`src/rtl/spi_cmd_pkg.sv`:
```
// Shared definitions for the SPI command sequencer: opcodes, FSM states
// and error flag bit positions.
package spi_cmd_pkg;

  localparam logic [7:0] OP_WR_INC = 8'h02;  // burst write, address auto-increments
  localparam logic [7:0] OP_WR_FIX = 8'h03;  // burst write to one fixed address
  localparam logic [7:0] OP_NOP    = 8'h00;  // accepted, payload ignored

  localparam int ERR_BAD_OP = 0;
  localparam int ERR_OVR    = 1;

  typedef enum logic [2:0] {
    ST_IDLE,
    ST_CMD,
    ST_ADDR_H,
    ST_ADDR_L,
    ST_DATA,
    ST_DISCARD
  } state_t;

endpackage

```
`src/rtl/spi_cmd_ss_sync.sv`:
```
// Synchronizes the raw active-low SPI slave select into the clk domain and
// turns its edges into one-cycle frame_start (falling) / frame_end (rising)
// pulses. All flops reset to 1 (deselected) so reset never fakes a frame.
module spi_cmd_ss_sync #(
  parameter int SS_SYNC = 2
) (
  input  logic clk,
  input  logic rst,
  input  logic spi_ss,
  output logic frame_start,
  output logic frame_end
);

  logic [SS_SYNC-1:0] sync_q;
  logic               prev_q;

  // Synchronizer chain plus one delayed copy for edge detection.
  always_ff @(posedge clk or posedge rst) begin
    if (rst) begin
      sync_q <= '1;
      prev_q <= 1'b1;
    end else begin
      sync_q <= {sync_q[SS_SYNC-2:0], spi_ss};
      prev_q <= sync_q[SS_SYNC-1];
    end
  end

  assign frame_start = prev_q & ~sync_q[SS_SYNC-1];
  assign frame_end   = ~prev_q & sync_q[SS_SYNC-1];

endmodule

```
`src/rtl/spi_cmd_ctrl.sv`:
```
// SPI command sequencer: frames the spi_slave byte stream with slave select,
// decodes opcode + 16-bit address and issues one bus write per data byte.
// Write slot handshake: wr_vld_o/wr_addr_o/wr_data_o hold steady while
// wr_vld_o=1 and wr_rdy_i=0; a write transfers in a cycle with both high.
// Optional statistics counters are built when SPI_CMD_STATS_EN is defined;
// otherwise frame_cnt_o / err_cnt_o are tied to zero.
module spi_cmd_ctrl
  import spi_cmd_pkg::*;
#(
  parameter int ADDR_W  = 16,
  parameter int SS_SYNC = 2
) (
  input  logic              clk,
  input  logic              rst,
  input  logic              spi_ss,
  input  logic              byte_vld_i,
  input  logic [7:0]        byte_i,
  output logic              wr_vld_o,
  output logic [ADDR_W-1:0] wr_addr_o,
  output logic [7:0]        wr_data_o,
  input  logic              wr_rdy_i,
  output logic              busy_o,
  output logic [1:0]        err_o,
  input  logic              err_clr_i,
  output logic [15:0]       frame_cnt_o,
  output logic [15:0]       err_cnt_o
);

  logic frame_start;
  logic frame_end;

  spi_cmd_ss_sync #(.SS_SYNC(SS_SYNC)) u_ss_sync (
    .clk         (clk),
    .rst         (rst),
    .spi_ss      (spi_ss),
    .frame_start (frame_start),
    .frame_end   (frame_end)
  );

  state_t            state_q, state_d;
  logic [ADDR_W-1:0] addr_q;
  logic              inc_q;
  logic              wr_vld_q;
  logic [ADDR_W-1:0] wr_addr_q;
  logic [7:0]        wr_data_q;
  logic [1:0]        err_q;

  logic ld_mode;   // capture addressing mode from opcode
  logic mode_inc;  // mode being captured: 1 = auto-increment
  logic ld_addr_h;
  logic ld_addr_l;
  logic ld_slot;   // data byte goes into the write slot
  logic ovr;       // data byte dropped, slot still occupied
  logic bad_op;

  // Next-state and per-byte decode; frame start/end override any byte.
  always_comb begin
    state_d   = state_q;
    ld_mode   = 1'b0;
    mode_inc  = 1'b0;
    ld_addr_h = 1'b0;
    ld_addr_l = 1'b0;
    ld_slot   = 1'b0;
    ovr       = 1'b0;
    bad_op    = 1'b0;
    if (frame_start) begin
      state_d = ST_CMD;
    end else if (frame_end) begin
      state_d = ST_IDLE;
    end else if (byte_vld_i) begin
      case (state_q)
        ST_CMD: begin
          case (byte_i)
            OP_WR_INC: begin
              state_d  = ST_ADDR_H;
              ld_mode  = 1'b1;
              mode_inc = 1'b1;
            end
            OP_WR_FIX: begin
              state_d = ST_ADDR_H;
              ld_mode = 1'b1;
            end
            OP_NOP:  state_d = ST_DISCARD;
            default: begin
              state_d = ST_DISCARD;
              bad_op  = 1'b1;
            end
          endcase
        end
        ST_ADDR_H: begin
          state_d   = ST_ADDR_L;
          ld_addr_h = 1'b1;
        end
        ST_ADDR_L: begin
          state_d   = ST_DATA;
          ld_addr_l = 1'b1;
        end
        ST_DATA: begin
          if (wr_vld_q && !wr_rdy_i) ovr = 1'b1;
          else                       ld_slot = 1'b1;
        end
        default: ;
      endcase
    end
  end

  // FSM state register.
  always_ff @(posedge clk or posedge rst) begin
    if (rst) state_q <= ST_IDLE;
    else     state_q <= state_d;
  end

  // Address/mode capture, write slot and sticky error flags.
  always_ff @(posedge clk or posedge rst) begin
    if (rst) begin
      addr_q    <= '0;
      inc_q     <= 1'b0;
      wr_vld_q  <= 1'b0;
      wr_addr_q <= '0;
      wr_data_q <= '0;
      err_q     <= '0;
    end else begin
      if (ld_mode)   inc_q  <= mode_inc;
      if (ld_addr_h) addr_q <= {byte_i, addr_q[7:0]};
      if (ld_addr_l) addr_q <= {addr_q[ADDR_W-1:8], byte_i};
      if (ld_slot) begin
        wr_vld_q  <= 1'b1;
        wr_addr_q <= addr_q;
        wr_data_q <= byte_i;
        if (inc_q) addr_q <= addr_q + ADDR_W'(1);
      end else if (wr_rdy_i) begin
        wr_vld_q <= 1'b0;
      end
      // A set in the same cycle as a clear survives the clear.
      err_q <= (err_clr_i ? 2'b00 : err_q) | {ovr, bad_op};
    end
  end

  assign wr_vld_o  = wr_vld_q;
  assign wr_addr_o = wr_addr_q;
  assign wr_data_o = wr_data_q;
  assign err_o     = err_q;
  assign busy_o    = (state_q != ST_IDLE) || wr_vld_q;

`ifdef SPI_CMD_STATS_EN
  logic        op_ok_q;
  logic        op_valid;
  logic [15:0] frame_cnt_q;
  logic [15:0] err_cnt_q;

  assign op_valid = (state_q == ST_CMD) && byte_vld_i && !frame_start && !frame_end &&
                    (byte_i == OP_WR_INC || byte_i == OP_WR_FIX || byte_i == OP_NOP);

  // Saturating frame / error event counters; only reset clears them.
  always_ff @(posedge clk or posedge rst) begin
    if (rst) begin
      op_ok_q     <= 1'b0;
      frame_cnt_q <= '0;
      err_cnt_q   <= '0;
    end else begin
      if (frame_start || frame_end) op_ok_q <= 1'b0;
      else if (op_valid)            op_ok_q <= 1'b1;
      if (frame_end && op_ok_q && frame_cnt_q != 16'hFFFF)
        frame_cnt_q <= frame_cnt_q + 16'd1;
      if ((bad_op || ovr) && err_cnt_q != 16'hFFFF)
        err_cnt_q <= err_cnt_q + 16'd1;
    end
  end

  assign frame_cnt_o = frame_cnt_q;
  assign err_cnt_o   = err_cnt_q;
`else
  assign frame_cnt_o = 16'h0000;
  assign err_cnt_o   = 16'h0000;
`endif

endmodule

```
`config.mk`:
```
export PLATFORM = asap7
export DESIGN_NAME = spi_cmd_ctrl
export DESIGN_NICKNAME = d
export VERILOG_FILES = /design/src/rtl/spi_cmd_pkg.sv /design/src/rtl/spi_cmd_ss_sync.sv /design/src/rtl/spi_cmd_ctrl.sv
export SDC_FILE = /design/constraint.sdc
export NUM_CORES = 1
export LEC_CHECK = 0
export BUFFER_PORTS_ARGS = -buffer_cell BUFx2_ASAP7_75t_R
export CAP_MARGIN = 20
export CORE_MARGIN = 2.5
export CORE_UTILIZATION = 45
export CORNER = WC
export CTS_BUF_LIST = BUFx4_ASAP7_75t_R BUFx8_ASAP7_75t_R
export DETAILED_ROUTE_END_ITERATION = 16
export HOLD_SLACK_MARGIN = 5.0
export PLACE_DENSITY_LB_ADDON = 0.2
export SYNTH_ARGS = -nofsm -noshare
export SYNTH_HDL_FRONTEND = slang
export SYNTH_SLANG_ARGS = --single-unit
```
`constraint.sdc`:
```
# times in ps, capacitances in fF
create_clock -name clk -period 1310 [get_ports clk]
set_clock_uncertainty 20 [all_clocks]
set_input_delay 65.5 -clock clk [delete_from_list [all_inputs] [get_ports clk]]
set_output_delay 65.5 -clock clk [all_outputs]
set_load 2 [all_outputs]
```
---- After elaboration in Yosys (flattened, before gate mapping) ----
Index checks and enable logic that the tools add are counted.
storage, ports and cells
  bits in registers ....................... 50
  input port bits ......................... 14
  word-level logic and storage cells ...... 77
cells by class
  add/subtract/negate cells ............... 1
  eq/ne operators ......................... 6
  multiplexer cells ....................... 45
  bitwise operators ....................... 5
  reductions and logical operators ........ 11
operators by type and width
  operator                 count
  $mux W16                 4
  $mux W1                  35
  $add A16 B1 Y16 const B  1
  $eq A8 B2 Y1 const B     2
  $mux W3                  4
  $pmux W3 S3              1
  $logic_not A8 Y1         1
  $eq A3 B2 Y1 const B     2
  $reduce_bool A3 Y1       2
  $reduce_bool A5 Y1       1
  $eq A3 B1 Y1 const B     1
  $eq A3 B3 Y1 const B     1
  $reduce_or A3 Y1         1
  $and A1 B1 Y1            2
  $mux W2                  1
  $not A1 Y1               2
  $or A2 B2 Y2             1
  $reduce_and A2 Y1        1
  $reduce_bool A2 Y1       1
  $reduce_or A2 Y1         1
  $logic_and A1 B1 Y1      1
  $logic_not A1 Y1         1
  $logic_or A1 B1 Y1       1

---- Logic depth before layout (Yosys ltp) ----
Gate-level depths: netlist (run 1).
  word-level depth ........................ 9
  mapped depth ............................ 8
  gate-level depth less buffers ........... 5

---- Cells and area by module ----
Synthesis (run 1) repeated with hierarchy kept, for this count alone.
unflattened totals
  cell total of the unflattened synthesis .. 308
  area total of the unflattened synthesis .. 40.707 µm²
modules (own cells, without submodules)
  module           times used  cells an instance  area an instance (µm²)
  spi_cmd_ctrl     1           299                39.060
  spi_cmd_ss_sync  1           9                  1.648

---- Worst setup path after synthesis (run 1) ----
OpenSTA, ideal clock, no wires.
  kind .................................... register -> register
  start ................................... reg u_ss_sync.sync_q[1]
  end ..................................... reg addr_q[15]
  library setup time ...................... 10.6 ps
  arrival ................................. 455.8 ps
  setup slack ............................. 823.7 ps
  cell stages (with the launch flop) ...... 8
  buffers on the path ..................... 2
  period minus slack after synthesis ...... 486.3 ps
  cells stage by stage .................... DFFASRHQNx1 -> XOR2x2 -> OR5x1 -> BUFx3 -> OR2x2 -> OR4x1 -> OA211x2 -> BUFx6f
on the way
  longest elaborated chain between the ends .. 7
  elaborated cells between the ends (all ways) .. 13
  classes of those cells .................. mux (10); bitwise (3)
ends and longest elaborated chain
  item                                         RTL line                                      source
  from (decl)                                  spi_cmd_ss_sync.sv:14                         logic [SS_SYNC-1:0] sync_q;
  from (signal assigned)                       spi_cmd_ss_sync.sv:23                         sync_q <= {sync_q[SS_SYNC-2:0], spi_ss};
  $and A1 B1 Y1 or $not A1 Y1 (tied branches)  spi_cmd_ss_sync.sv:29, spi_cmd_ss_sync.sv:28
  $mux W1 or $and A1 B1 Y1 (tied branches)     spi_cmd_ctrl.sv:68, spi_cmd_ss_sync.sv:28
  $mux W1                                      spi_cmd_ctrl.sv:66                            if (frame_start) begin
  $mux W16                                     spi_cmd_ctrl.sv:124                           if (ld_addr_h) addr_q <= {byte_i, addr_q[7:0]};
  $mux W16                                     spi_cmd_ctrl.sv:125                           if (ld_addr_l) addr_q <= {addr_q[ADDR_W-1:8], byte_i};
  $mux W16                                     spi_cmd_ctrl.sv:130                           if (inc_q) addr_q <= addr_q + ADDR_W'(1);
  $mux W16 *                                   spi_cmd_ctrl.sv:126                           if (ld_slot) begin
  to (signal assigned)                         spi_cmd_ctrl.sv:124
  to (signal assigned)                         spi_cmd_ctrl.sv:125
  to (signal assigned)                         spi_cmd_ctrl.sv:130
  to (decl)                                    spi_cmd_ctrl.sv:41                            logic [ADDR_W-1:0] addr_q;
Every way passes the cells marked *; elsewhere a longest branch is shown, timed or not.
A chain may end at the register's enable or synchronous reset.

---- Worst setup path in the final report (run 1) ----
  start ................................... reg state_q[0]
  end ..................................... reg addr_q[3]
on the way
  longest elaborated chain between the ends .. 8
  elaborated cells between the ends (all ways) .. 13
  classes of those cells .................. eq/ne (2); mux (11)
ends and longest elaborated chain
  item                    RTL line             source
  from (decl)             spi_cmd_ctrl.sv:40   state_t state_q, state_d;
  from (signal assigned)  spi_cmd_ctrl.sv:110  else state_q <= state_d;
  $eq A3 B2 Y1            spi_cmd_ctrl.sv:71   case (state_q)
  $mux W1                 spi_cmd_ctrl.sv:71
  $mux W1                 spi_cmd_ctrl.sv:70   end else if (byte_vld_i) begin
  $mux W1                 spi_cmd_ctrl.sv:68   end else if (frame_end) begin
  $mux W1                 spi_cmd_ctrl.sv:66
  $mux W16                spi_cmd_ctrl.sv:125
  $mux W16                spi_cmd_ctrl.sv:130
  $mux W16 *              spi_cmd_ctrl.sv:126
Marks and branches as above.

==> impl_metrics.toml, run 1 <==
[finish]
nNetsFinal = 417
final.fill_count = 503
drive_above_1_share = 0.293
design_area_um2 = 47.2
layout_commonest_cell = "INVx1"
final_cell_mix = "INVx1 (58), BUFx2 (52), DFFASRHQNx1 (50), TIEHIx1 (50)"
area_growth_pct = 15.9
diodes = 0

[clock_network]
post_cts_resized = 0
clk_pin_slew_ps = 39
numClockSinks = 50
numCtsBuffers = 5
root_buffer = "BUFx4"
cts_buffer_depth = 2
cts_tree = "done"
cts_htree_levels = 2
clk_latency_ps = 84

[detailed_routing]
first_pass_iters = 4
vias = 2863
drtAntennaViolNets = 0
post_drt_wl_per_cell_um = 1.82
drt-total-wl_um = 857
route.detailed.drc = 0
via_per_inst = 6.08
first_iter_violations = 78

[synth]
syn_inst = 311
ys_ff_latch = 50
synth_flop_cell = "DFFASRHQNx1"
ys_warn_count = 1
syn_avg_cell_area_um2 = 0.131
syn-cell-area_um2 = 40.7
async_reset_ff_frac = 1.00
yosysUniqueCellTypes = 32
yosysSeqAreaShare = 0.465

[job]
drv_cap = 0

[timing]
rsz0062_at_grt = "false"
relSlewSlack = 0.257
drv_slew = 0
hold_violations = 0
setup_violations = 0
min_period_ps = 598
tns_ps = 0
min_period_over_period = 0.457
tightest_slew_ps = 238
timing.fmax_mhz = 1670

[power]
power_density_nw_per_um2 = 2140
ir_worst_vdd_uv = 735
leakagePower_nw = 412

[outcome]
status = "finished, final reports clean"

[floorplan]
io-pin-count = 74
die_h_um = 14.5
rows = 34
dieWidth_um = 14.5
die_area_um2 = 211
start_util = 0.470
core-area_um2 = 86.8

[place]
placed_cell_area_um2 = 45.8
io_buffers = 41
place_congestion = 0.564
dp_hpwl_um = 668

[global_route]
grt-ovfl-total = 0
grt_pass1_vias = 2531
grt_max_degree = 37
grt_pass1_wl_um = 1340
grtUsageTotal = 0.0484

[critical_path]
crit_required_ps = 1347
path_class = "reg -> reg"
cp.arrival_ps = 636
critPathMaxFanout = 22
cp-start-kind = "flip-flop"
cp-end-kind = "flip-flop"
startpoint = "state_q[0]"
r2r_start = "state_q[0]"

[hold_path]
hp-class = "in -> reg"
hp-start = "spi_ss"
-- worst max-delay path: stages, from the launching register on --
cell and delay [ps]:
DFFASRHQNx1 139, OA211x2 60, AND5x1 153, NOR2x1 109
AOI21x1 34, OA222x2 55
-- stage by stage --
step | setup slack [ps] | power (mW) | hold slack (ps) | instances | util
after floorplan | 824 | 0.0734 | 26.6 | 391 | -
after global placement | 729 | 0.0838 | 49.4 | 455 | 0.528
after detailed placement | 723 | 0.0840 | 51.5 | 455 | 0.528
after CTS | 718 | 0.103 | 6.67 | 470 | 0.544
after global routing | 697 | 0.106 | 5.40 | 471 | 0.544
final | 712 | 0.101 | 9.82 | 471 | 0.544
-- metal layers --
layer  global-route usage  vias to the layer above  wire (um)  share of wire
M1                      -                     1086          -              -
M5                 0.0160                        0         42          0.049
M7                      0                        -          0              0
M3                 0.0862                      194        383           0.45
M4                 0.0281                       51        106           0.12
M2                  0.108                     1532        324           0.38
M6                      0                        0          0              0
-- synthesized netlist by cell type, types with 4 or more instances --
cell | instances | area share
AND4x1 | 4 | 0.010
AO21x1 | 13 | 0.028
AO221x1 | 4 | 0.014
AO32x1 | 8 | 0.023
BUFx2 | 42 | 0.075
BUFx3 | 4 | 0.0086
DFFASRHQNx1 | 50 | 0.47
INVx1 | 59 | 0.063
NAND2x1 | 22 | 0.047
NOR2x1 | 10 | 0.021
OA211x2 | 6 | 0.017
OA21x2 | 32 | 0.080
OAI21x1 | 5 | 0.014
OR2x2 | 13 | 0.028
OR3x1 | 8 | 0.017
OR4x1 | 6 | 0.015
-- repair_timing --
item	in CTS	in global routing
endpoints found under the hold margin	8	1
hold buffers	8	1
setup endpoints to repair	0	0
setup buffers	0	0
-- final timing paths --
kind                       cells after the start  slack, ps             endpoint
setup / recovery                               5        712            addr_q[3]
hold / removal                                 3         10  u_ss_sync.sync_q[0]
setup reg to reg                               5        712            addr_q[3]
hold reg to reg                                1         50  u_ss_sync.sync_q[1]
max in group asynchronous                      3       1055  u_ss_sync.sync_q[0]
min in group asynchronous                      2         11         wr_addr_o[8]
-- logic make-up after synthesis --
kind of cell / synth area share
compound gates: 0.200
xor+xnor: 0.00787
fa+ha+maj: 0.00322
buf+inv: 0.151
flops: 0.465
other cells: 0.00215
simple gates: 0.171
-- state kept, by name (all words and copies together) (netlist names) --
name and count:
u_ss_sync.prev_q 1, wr_addr_o 16, u_ss_sync.sync_q 2, err_o 2, state_q 3, addr_q 16, wr_data_o 8, inc_q 1
wr_vld_o 1
-- final cells by class --
cell class                      count  area (um^2)  area share
Sequential cell                    50         19.0       0.401
Multi-Input combinational cell    153         15.6       0.329
Timing Repair Buffer               52         3.79      0.0803
Tie cell                           82         3.59      0.0759
Inverter                           59         2.60      0.0550
Tap cell                           68         1.98      0.0420
Clock buffer                        6        0.685      0.0145
Clock inverter                      1       0.0729     0.00154
-- power breakdown --
| part | internal [mW] | total, mW | switching (mW) |
|---|---|---|---|
| clock | 0.00769 | 0.0185 | 0.0108 |
| sequential | 0.0413 | 0.0462 | 0.00478 |
| combinational | 0.0185 | 0.0365 | 0.0178 |
| total | 0.0674 | 0.101 | 0.0333 |
Note: power is estimated with default switching activity, not from simulation.
==> run 2: changes to the inputs <==
==> constraint.sdc (replaced) <==
# times in ps, capacitances in fF
create_clock -name clk -period 564 [get_ports clk]
set_clock_uncertainty 20 [all_clocks]
set_input_delay 28.2 -clock clk [delete_from_list [all_inputs] [get_ports clk]]
set_output_delay 28.2 -clock clk [all_outputs]
set_load 2 [all_outputs]
==> run 2 against run 1 <==
  * Clock power rose to 2.7 times the previous value
  * Non-clock buffer count rose by 27
  * Worst setup slack got worse by 650 ps
  * Core utilization rose by 2.6 points
  * Design area rose by 4.7%
  * Sequential power rose by 130%
  * Worst hold slack improved by 1.4 ps
  * Global-route usage rose by 0.24 points
  * Maximum frequency rose by 20%
  * Cell count rose by 5.9%
==> impl_metrics.toml, run 2 (same netlist as run 1, synthesis figures left out) <==
[finish]
area_growth_pct = 21.4
diodes = 0
seq_area_um2 = 19.0
fin_util = 0.570
multi_input_area_um2 = 15.6
layout_commonest_cell = "BUFx2"
design_area_um2 = 49.4
drive_above_1_share = 0.339
final.fill_count = 500
final_cell_mix = "BUFx2 (76), INVx1 (58), DFFASRHQNx1 (50), TIEHIx1 (50)"
nNetsFinal = 444

[detailed_routing]
vias = 3007
post_drt_wl_per_cell_um = 1.80
first_iter_violations = 87
drtAntennaViolNets = 0
drt-total-wl_um = 897
route.detailed.drc = 0
first_pass_iters = 6
via_per_inst = 6.03

[timing]
rsz0062_at_grt = "false"
tns_ps = 0
tightest_slew_ps = 191
drv_slew = 0
min_period_over_period = 0.882
hold_slack_ps = 11.3
timing.fmax_mhz = 2010
min_period_ps = 498
setup_violations = 0
hold_violations = 0
relSlewSlack = 0.404

[critical_path]
endpoint = "addr_q[2]"
cp-start-kind = "flip-flop"
cp-end-kind = "flip-flop"
r2r_cells = 6
r2r_setup_slack_ps = 66
r2r_start = "u_ss_sync.sync_q[1]"
path_class = "reg -> reg"
crit_required_ps = 601
r2r-end = "addr_q[2]"
startpoint = "u_ss_sync.sync_q[1]"
critPathMaxFanout = 15
cp.arrival_ps = 535

[power]
power.total_mw = 0.244
ir_worst_vdd_uv = 1720
power_density_nw_per_um2 = 4930
leakagePower_nw = 447

[global_route]
grt_pass1_vias = 2709
grt-ovfl-total = 0
grt_max_degree = 33
grtUsageTotal = 0.0508
grt_pass1_wl_um = 1410

[clock_network]
numClockSinks = 50
numCtsBuffers = 5
clk_pin_slew_ps = 43
cts_tree = "done"
cts_htree_levels = 2
post-cts-setup-buffers = 0
cts_buffer_depth = 2
root_buffer = "BUFx4"
clk_latency_ps = 84

[floorplan]
rows = 34
die_h_um = 14.5
dieWidth_um = 14.5
core-area_um2 = 86.8
io-pin-count = 74
die_area_um2 = 211
start_util = 0.470

[place]
placed_cell_area_um2 = 46.1
place_congestion = 0.577
dp_hpwl_um = 684
io_buffers = 41

[hold_path]
hp-class = "in -> reg"

[outcome]
status = "finished, final reports clean"

[job]
drv_cap = 0
[run 2: cell count changes in the layout (fill, tap and decap cells not counted), sizes merged]
cell and delta:
BUF +28
[run 2: worst max-delay path, cell delays in order (launching register included)]
cell	delay (ps)
DFFASRHQNx1	122
XNOR2x2	63
AND5x1	98
BUFx3	66
OA21x2	40
OA21x2	29
AO221x1	29
[run 2: layout make-up]
cell class | instances | share of cell area
inverter | 59 | 0.0525
sequential | 50 | 0.383
tie | 82 | 0.0725
multi-input combinational | 153 | 0.315
clock buffer | 7 | 0.0174
clock inverter | 1 | 0.00206
tap | 68 | 0.0401
timing repair buffer | 79 | 0.117
[run 2: worst min path at each step]
| stage | start | end | slack (ps) | cells after the start |
|---|---|---|---|---|
| 2_1_floorplan | spi_ss | u_ss_sync.sync_q[0] | -11 | 0 |
| 3_3_place_gp | spi_ss | u_ss_sync.sync_q[0] | 15 | 1 |
| 3_5_place_dp | spi_ss | u_ss_sync.sync_q[0] | 15 | 1 |
| 4_1_cts | byte_i[7] | wr_data_o[7] | 6 | 4 |
| 5_1_grt | byte_i[6] | addr_q[14] | 7 | 4 |
| 6_report | byte_i[6] | addr_q[14] | 11 | 4 |
[run 2: where the power goes]
group	switching, mW	leakage [nW]	internal, mW
Clock	0.0262	16.6	0.0228
Sequential	0.0104	118	0.0958
Combinational	0.0431	312	0.0449
Total	0.0798	447	0.164
[run 2: metal layers]
layer | global-route usage | routed length [um] | up-vias
M3 | 0.0961 | 414 | 222
M5 | 0.0204 | 57 | 0
M1 | - | - | 1141
M2 | 0.105 | 321 | 1588
M4 | 0.0273 | 104 | 56
M7 | 0 | 0 | -
M6 | 0 | 0 | 0
[run 2: repair_timing]
| action | 4_1_cts | 5_1_grt |
|---|---|---|
| resized for setup | 0 | 0 |
| hold endpoints to repair | 56 | 3 |
| hold buffers | 30 | 3 |
[run 2: per-stage QoR]
| step | setup WS, ps | std cells |
|---|---|---|
| floorplan | 77.7 | 391 |
| global placement | 79.4 | 458 |
| detailed placement | 75.0 | 458 |
| CTS | 69.7 | 496 |
| global route | 52.8 | 499 |
| finish | 66.5 | 499 |
==> run 3: changes to the inputs <==
--- a/config.mk
+++ b/config.mk
@@ -8,7 +8,7 @@
 export BUFFER_PORTS_ARGS = -buffer_cell BUFx2_ASAP7_75t_R
 export CAP_MARGIN = 20
 export CORE_MARGIN = 2.5
-export CORE_UTILIZATION = 45
+export CORE_UTILIZATION = 40
 export CORNER = WC
 export CTS_BUF_LIST = BUFx4_ASAP7_75t_R BUFx8_ASAP7_75t_R
 export DETAILED_ROUTE_END_ITERATION = 16
==> run 3 against run 2 <==
  * Sequential power about the same
  * Largest power group unchanged
  * Power decreased by 2.3%
  * Highest routed layer unchanged
  * Cell count grew 0.60%
  * Largest cell class unchanged
  * Clock power shrank 9.0%
==> impl_metrics.toml, run 3 (same netlist as run 1, synthesis figures left out) <==
[outcome]
status = "finished, final reports clean"

[detailed_routing]
post_drt_wl_per_cell_um = 1.77
vias = 2939
route.detailed.drc = 0
wl_m4_um = 109
drtAntennaViolNets = 0
first_iter_violations = 96
wl_m3_um = 387
drt-total-wl_um = 887
wl_m2_um = 332
via_per_inst = 5.85
first_pass_iters = 4

[hold_path]
hp-class = "in -> reg"
min_to = "wr_data_o[7]"
min_path_cells = 4
hp-start = "byte_i[7]"

[global_route]
grt_pass1_wl_um = 1420
grt_pass1_vias = 2706
grt-ovfl-total = 0
grt_max_degree = 32
grtUsageTotal = 0.0472

[clock_network]
numClockSinks = 50
numCtsBuffers = 5
hold_buffers = 31
post-cts-setup-buffers = 0
cts_htree_levels = 2
post_cts_resized = 0
clk_latency_ps = 83
root_buffer = "BUFx4"
cts_buffer_depth = 2
clk_pin_slew_ps = 40
cts_tree = "done"

[finish]
final.fill_count = 549
layout_commonest_cell = "BUFx2"
drive_above_1_share = 0.337
diodes = 0
design_area_um2 = 49.3
area_growth_pct = 21.1
final_cell_mix = "BUFx2 (77), INVx1 (58), DFFASRHQNx1 (50), TIEHIx1 (50)"
nNetsFinal = 443

[timing]
relSlewSlack = 0.464
min_period_over_period = 0.895
drv_slew = 0
min_period_ps = 505
timing.fmax_mhz = 1980
setup_violations = 0
rsz0062_at_grt = "false"
hold_slack_ps = 10.0
layout_setup_ws_ps = 59.1
hold_violations = 0
tns_ps = 0
tightest_slew_ps = 172

[floorplan]
die_h_um = 15.1
die_area_um2 = 228
rows = 36
io-pin-count = 74
dieWidth_um = 15.1
core-area_um2 = 97.6
start_util = 0.417

[power]
power.total_mw = 0.238
leakagePower_nw = 444
power_density_nw_per_um2 = 4830
ir_worst_vdd_uv = 1750

[critical_path]
r2r_start = "state_q[0]"
cp-start-kind = "flip-flop"
r2r-end = "addr_q[3]"
critPathMaxFanout = 11
crit_required_ps = 600
path_class = "reg -> reg"
r2r_cells = 6
cp.arrival_ps = 541
r2r_setup_slack_ps = 59
cp-end-kind = "flip-flop"

[place]
io_buffers = 41
placed_cell_area_um2 = 46.2
dp_worst_setup_slack_ps = 65.3
place_congestion = 0.589
dp_hpwl_um = 687

[job]
drv_cap = 0
## run 3: changes by cell type in the layout (fill, tap and decap cells not counted)
| cell | change |
|---|---|
| BUFx2 | +1 |
| BUFx4 | +1 |
| BUFx3 | -2 |
| INVx5 | -1 |
| BUFx8 | -1 |
| INVx2 | +1 |
## run 3: worst max path at each step
| stage | depth (start not counted) | start | slack, ps | to |
|---|---|---|---|---|
| after floorplan | 7 | u_ss_sync.sync_q[1] | 78 | addr_q[15] |
| after global placement | 6 | state_q[0] | 71 | addr_q[3] |
| after detailed placement | 6 | state_q[0] | 65 | addr_q[2] |
| after CTS | 6 | state_q[0] | 61 | addr_q[3] |
| after global routing | 6 | state_q[0] | 45 | addr_q[3] |
| final | 6 | state_q[0] | 59 | addr_q[3] |
## run 3: cell type report
| type | count | area, um^2 | area share |
|---|---|---|---|
| clock buffers | 7 | 0.787 | 0.0160 |
| clock inverters | 1 | 0.0583 | 0.00118 |
| inverters | 59 | 2.60 | 0.0526 |
| multi-input cells | 153 | 15.6 | 0.315 |
| flip-flops and latches | 50 | 19.0 | 0.384 |
| well taps | 72 | 2.10 | 0.0426 |
| tie cells | 82 | 3.59 | 0.0727 |
| repair buffers | 78 | 5.70 | 0.116 |
## run 3: where the power goes
group | leakage [nW] | internal [mW] | switching, mW | total [mW]
Combinational | 312 | 0.0445 | 0.0418 | 0.0866
Clock | 13.9 | 0.0201 | 0.0247 | 0.0447
Sequential | 118 | 0.0958 | 0.0108 | 0.107
## run 3: metrics by stage
stage | instances | utilization
global route | 502 | 0.505
floorplan | 391 | -
CTS | 502 | 0.505
global placement | 463 | 0.474
detailed placement | 463 | 0.474
finish | 502 | 0.505
## run 3: layer usage
| layer | global-route usage | share of wire | up-vias |
|---|---|---|---|
| M1 | - | - | 1139 |
| M2 | 0.104 | 0.37 | 1542 |
| M3 | 0.0854 | 0.44 | 201 |
| M4 | 0.0243 | 0.12 | 57 |
| M5 | 0.0185 | 0.064 | 0 |
| M6 | 0 | 0 | 0 |
| M7 | 0 | 0 | - |
## run 3: worst max-delay path, stage by stage, from the launching register on
cell and delay (ps):
DFFASRHQNx1 138, OA211x2 59, AND5x1 65, BUFx2 54, NOR2x1 59, AOI21x1 30
OA222x2 53
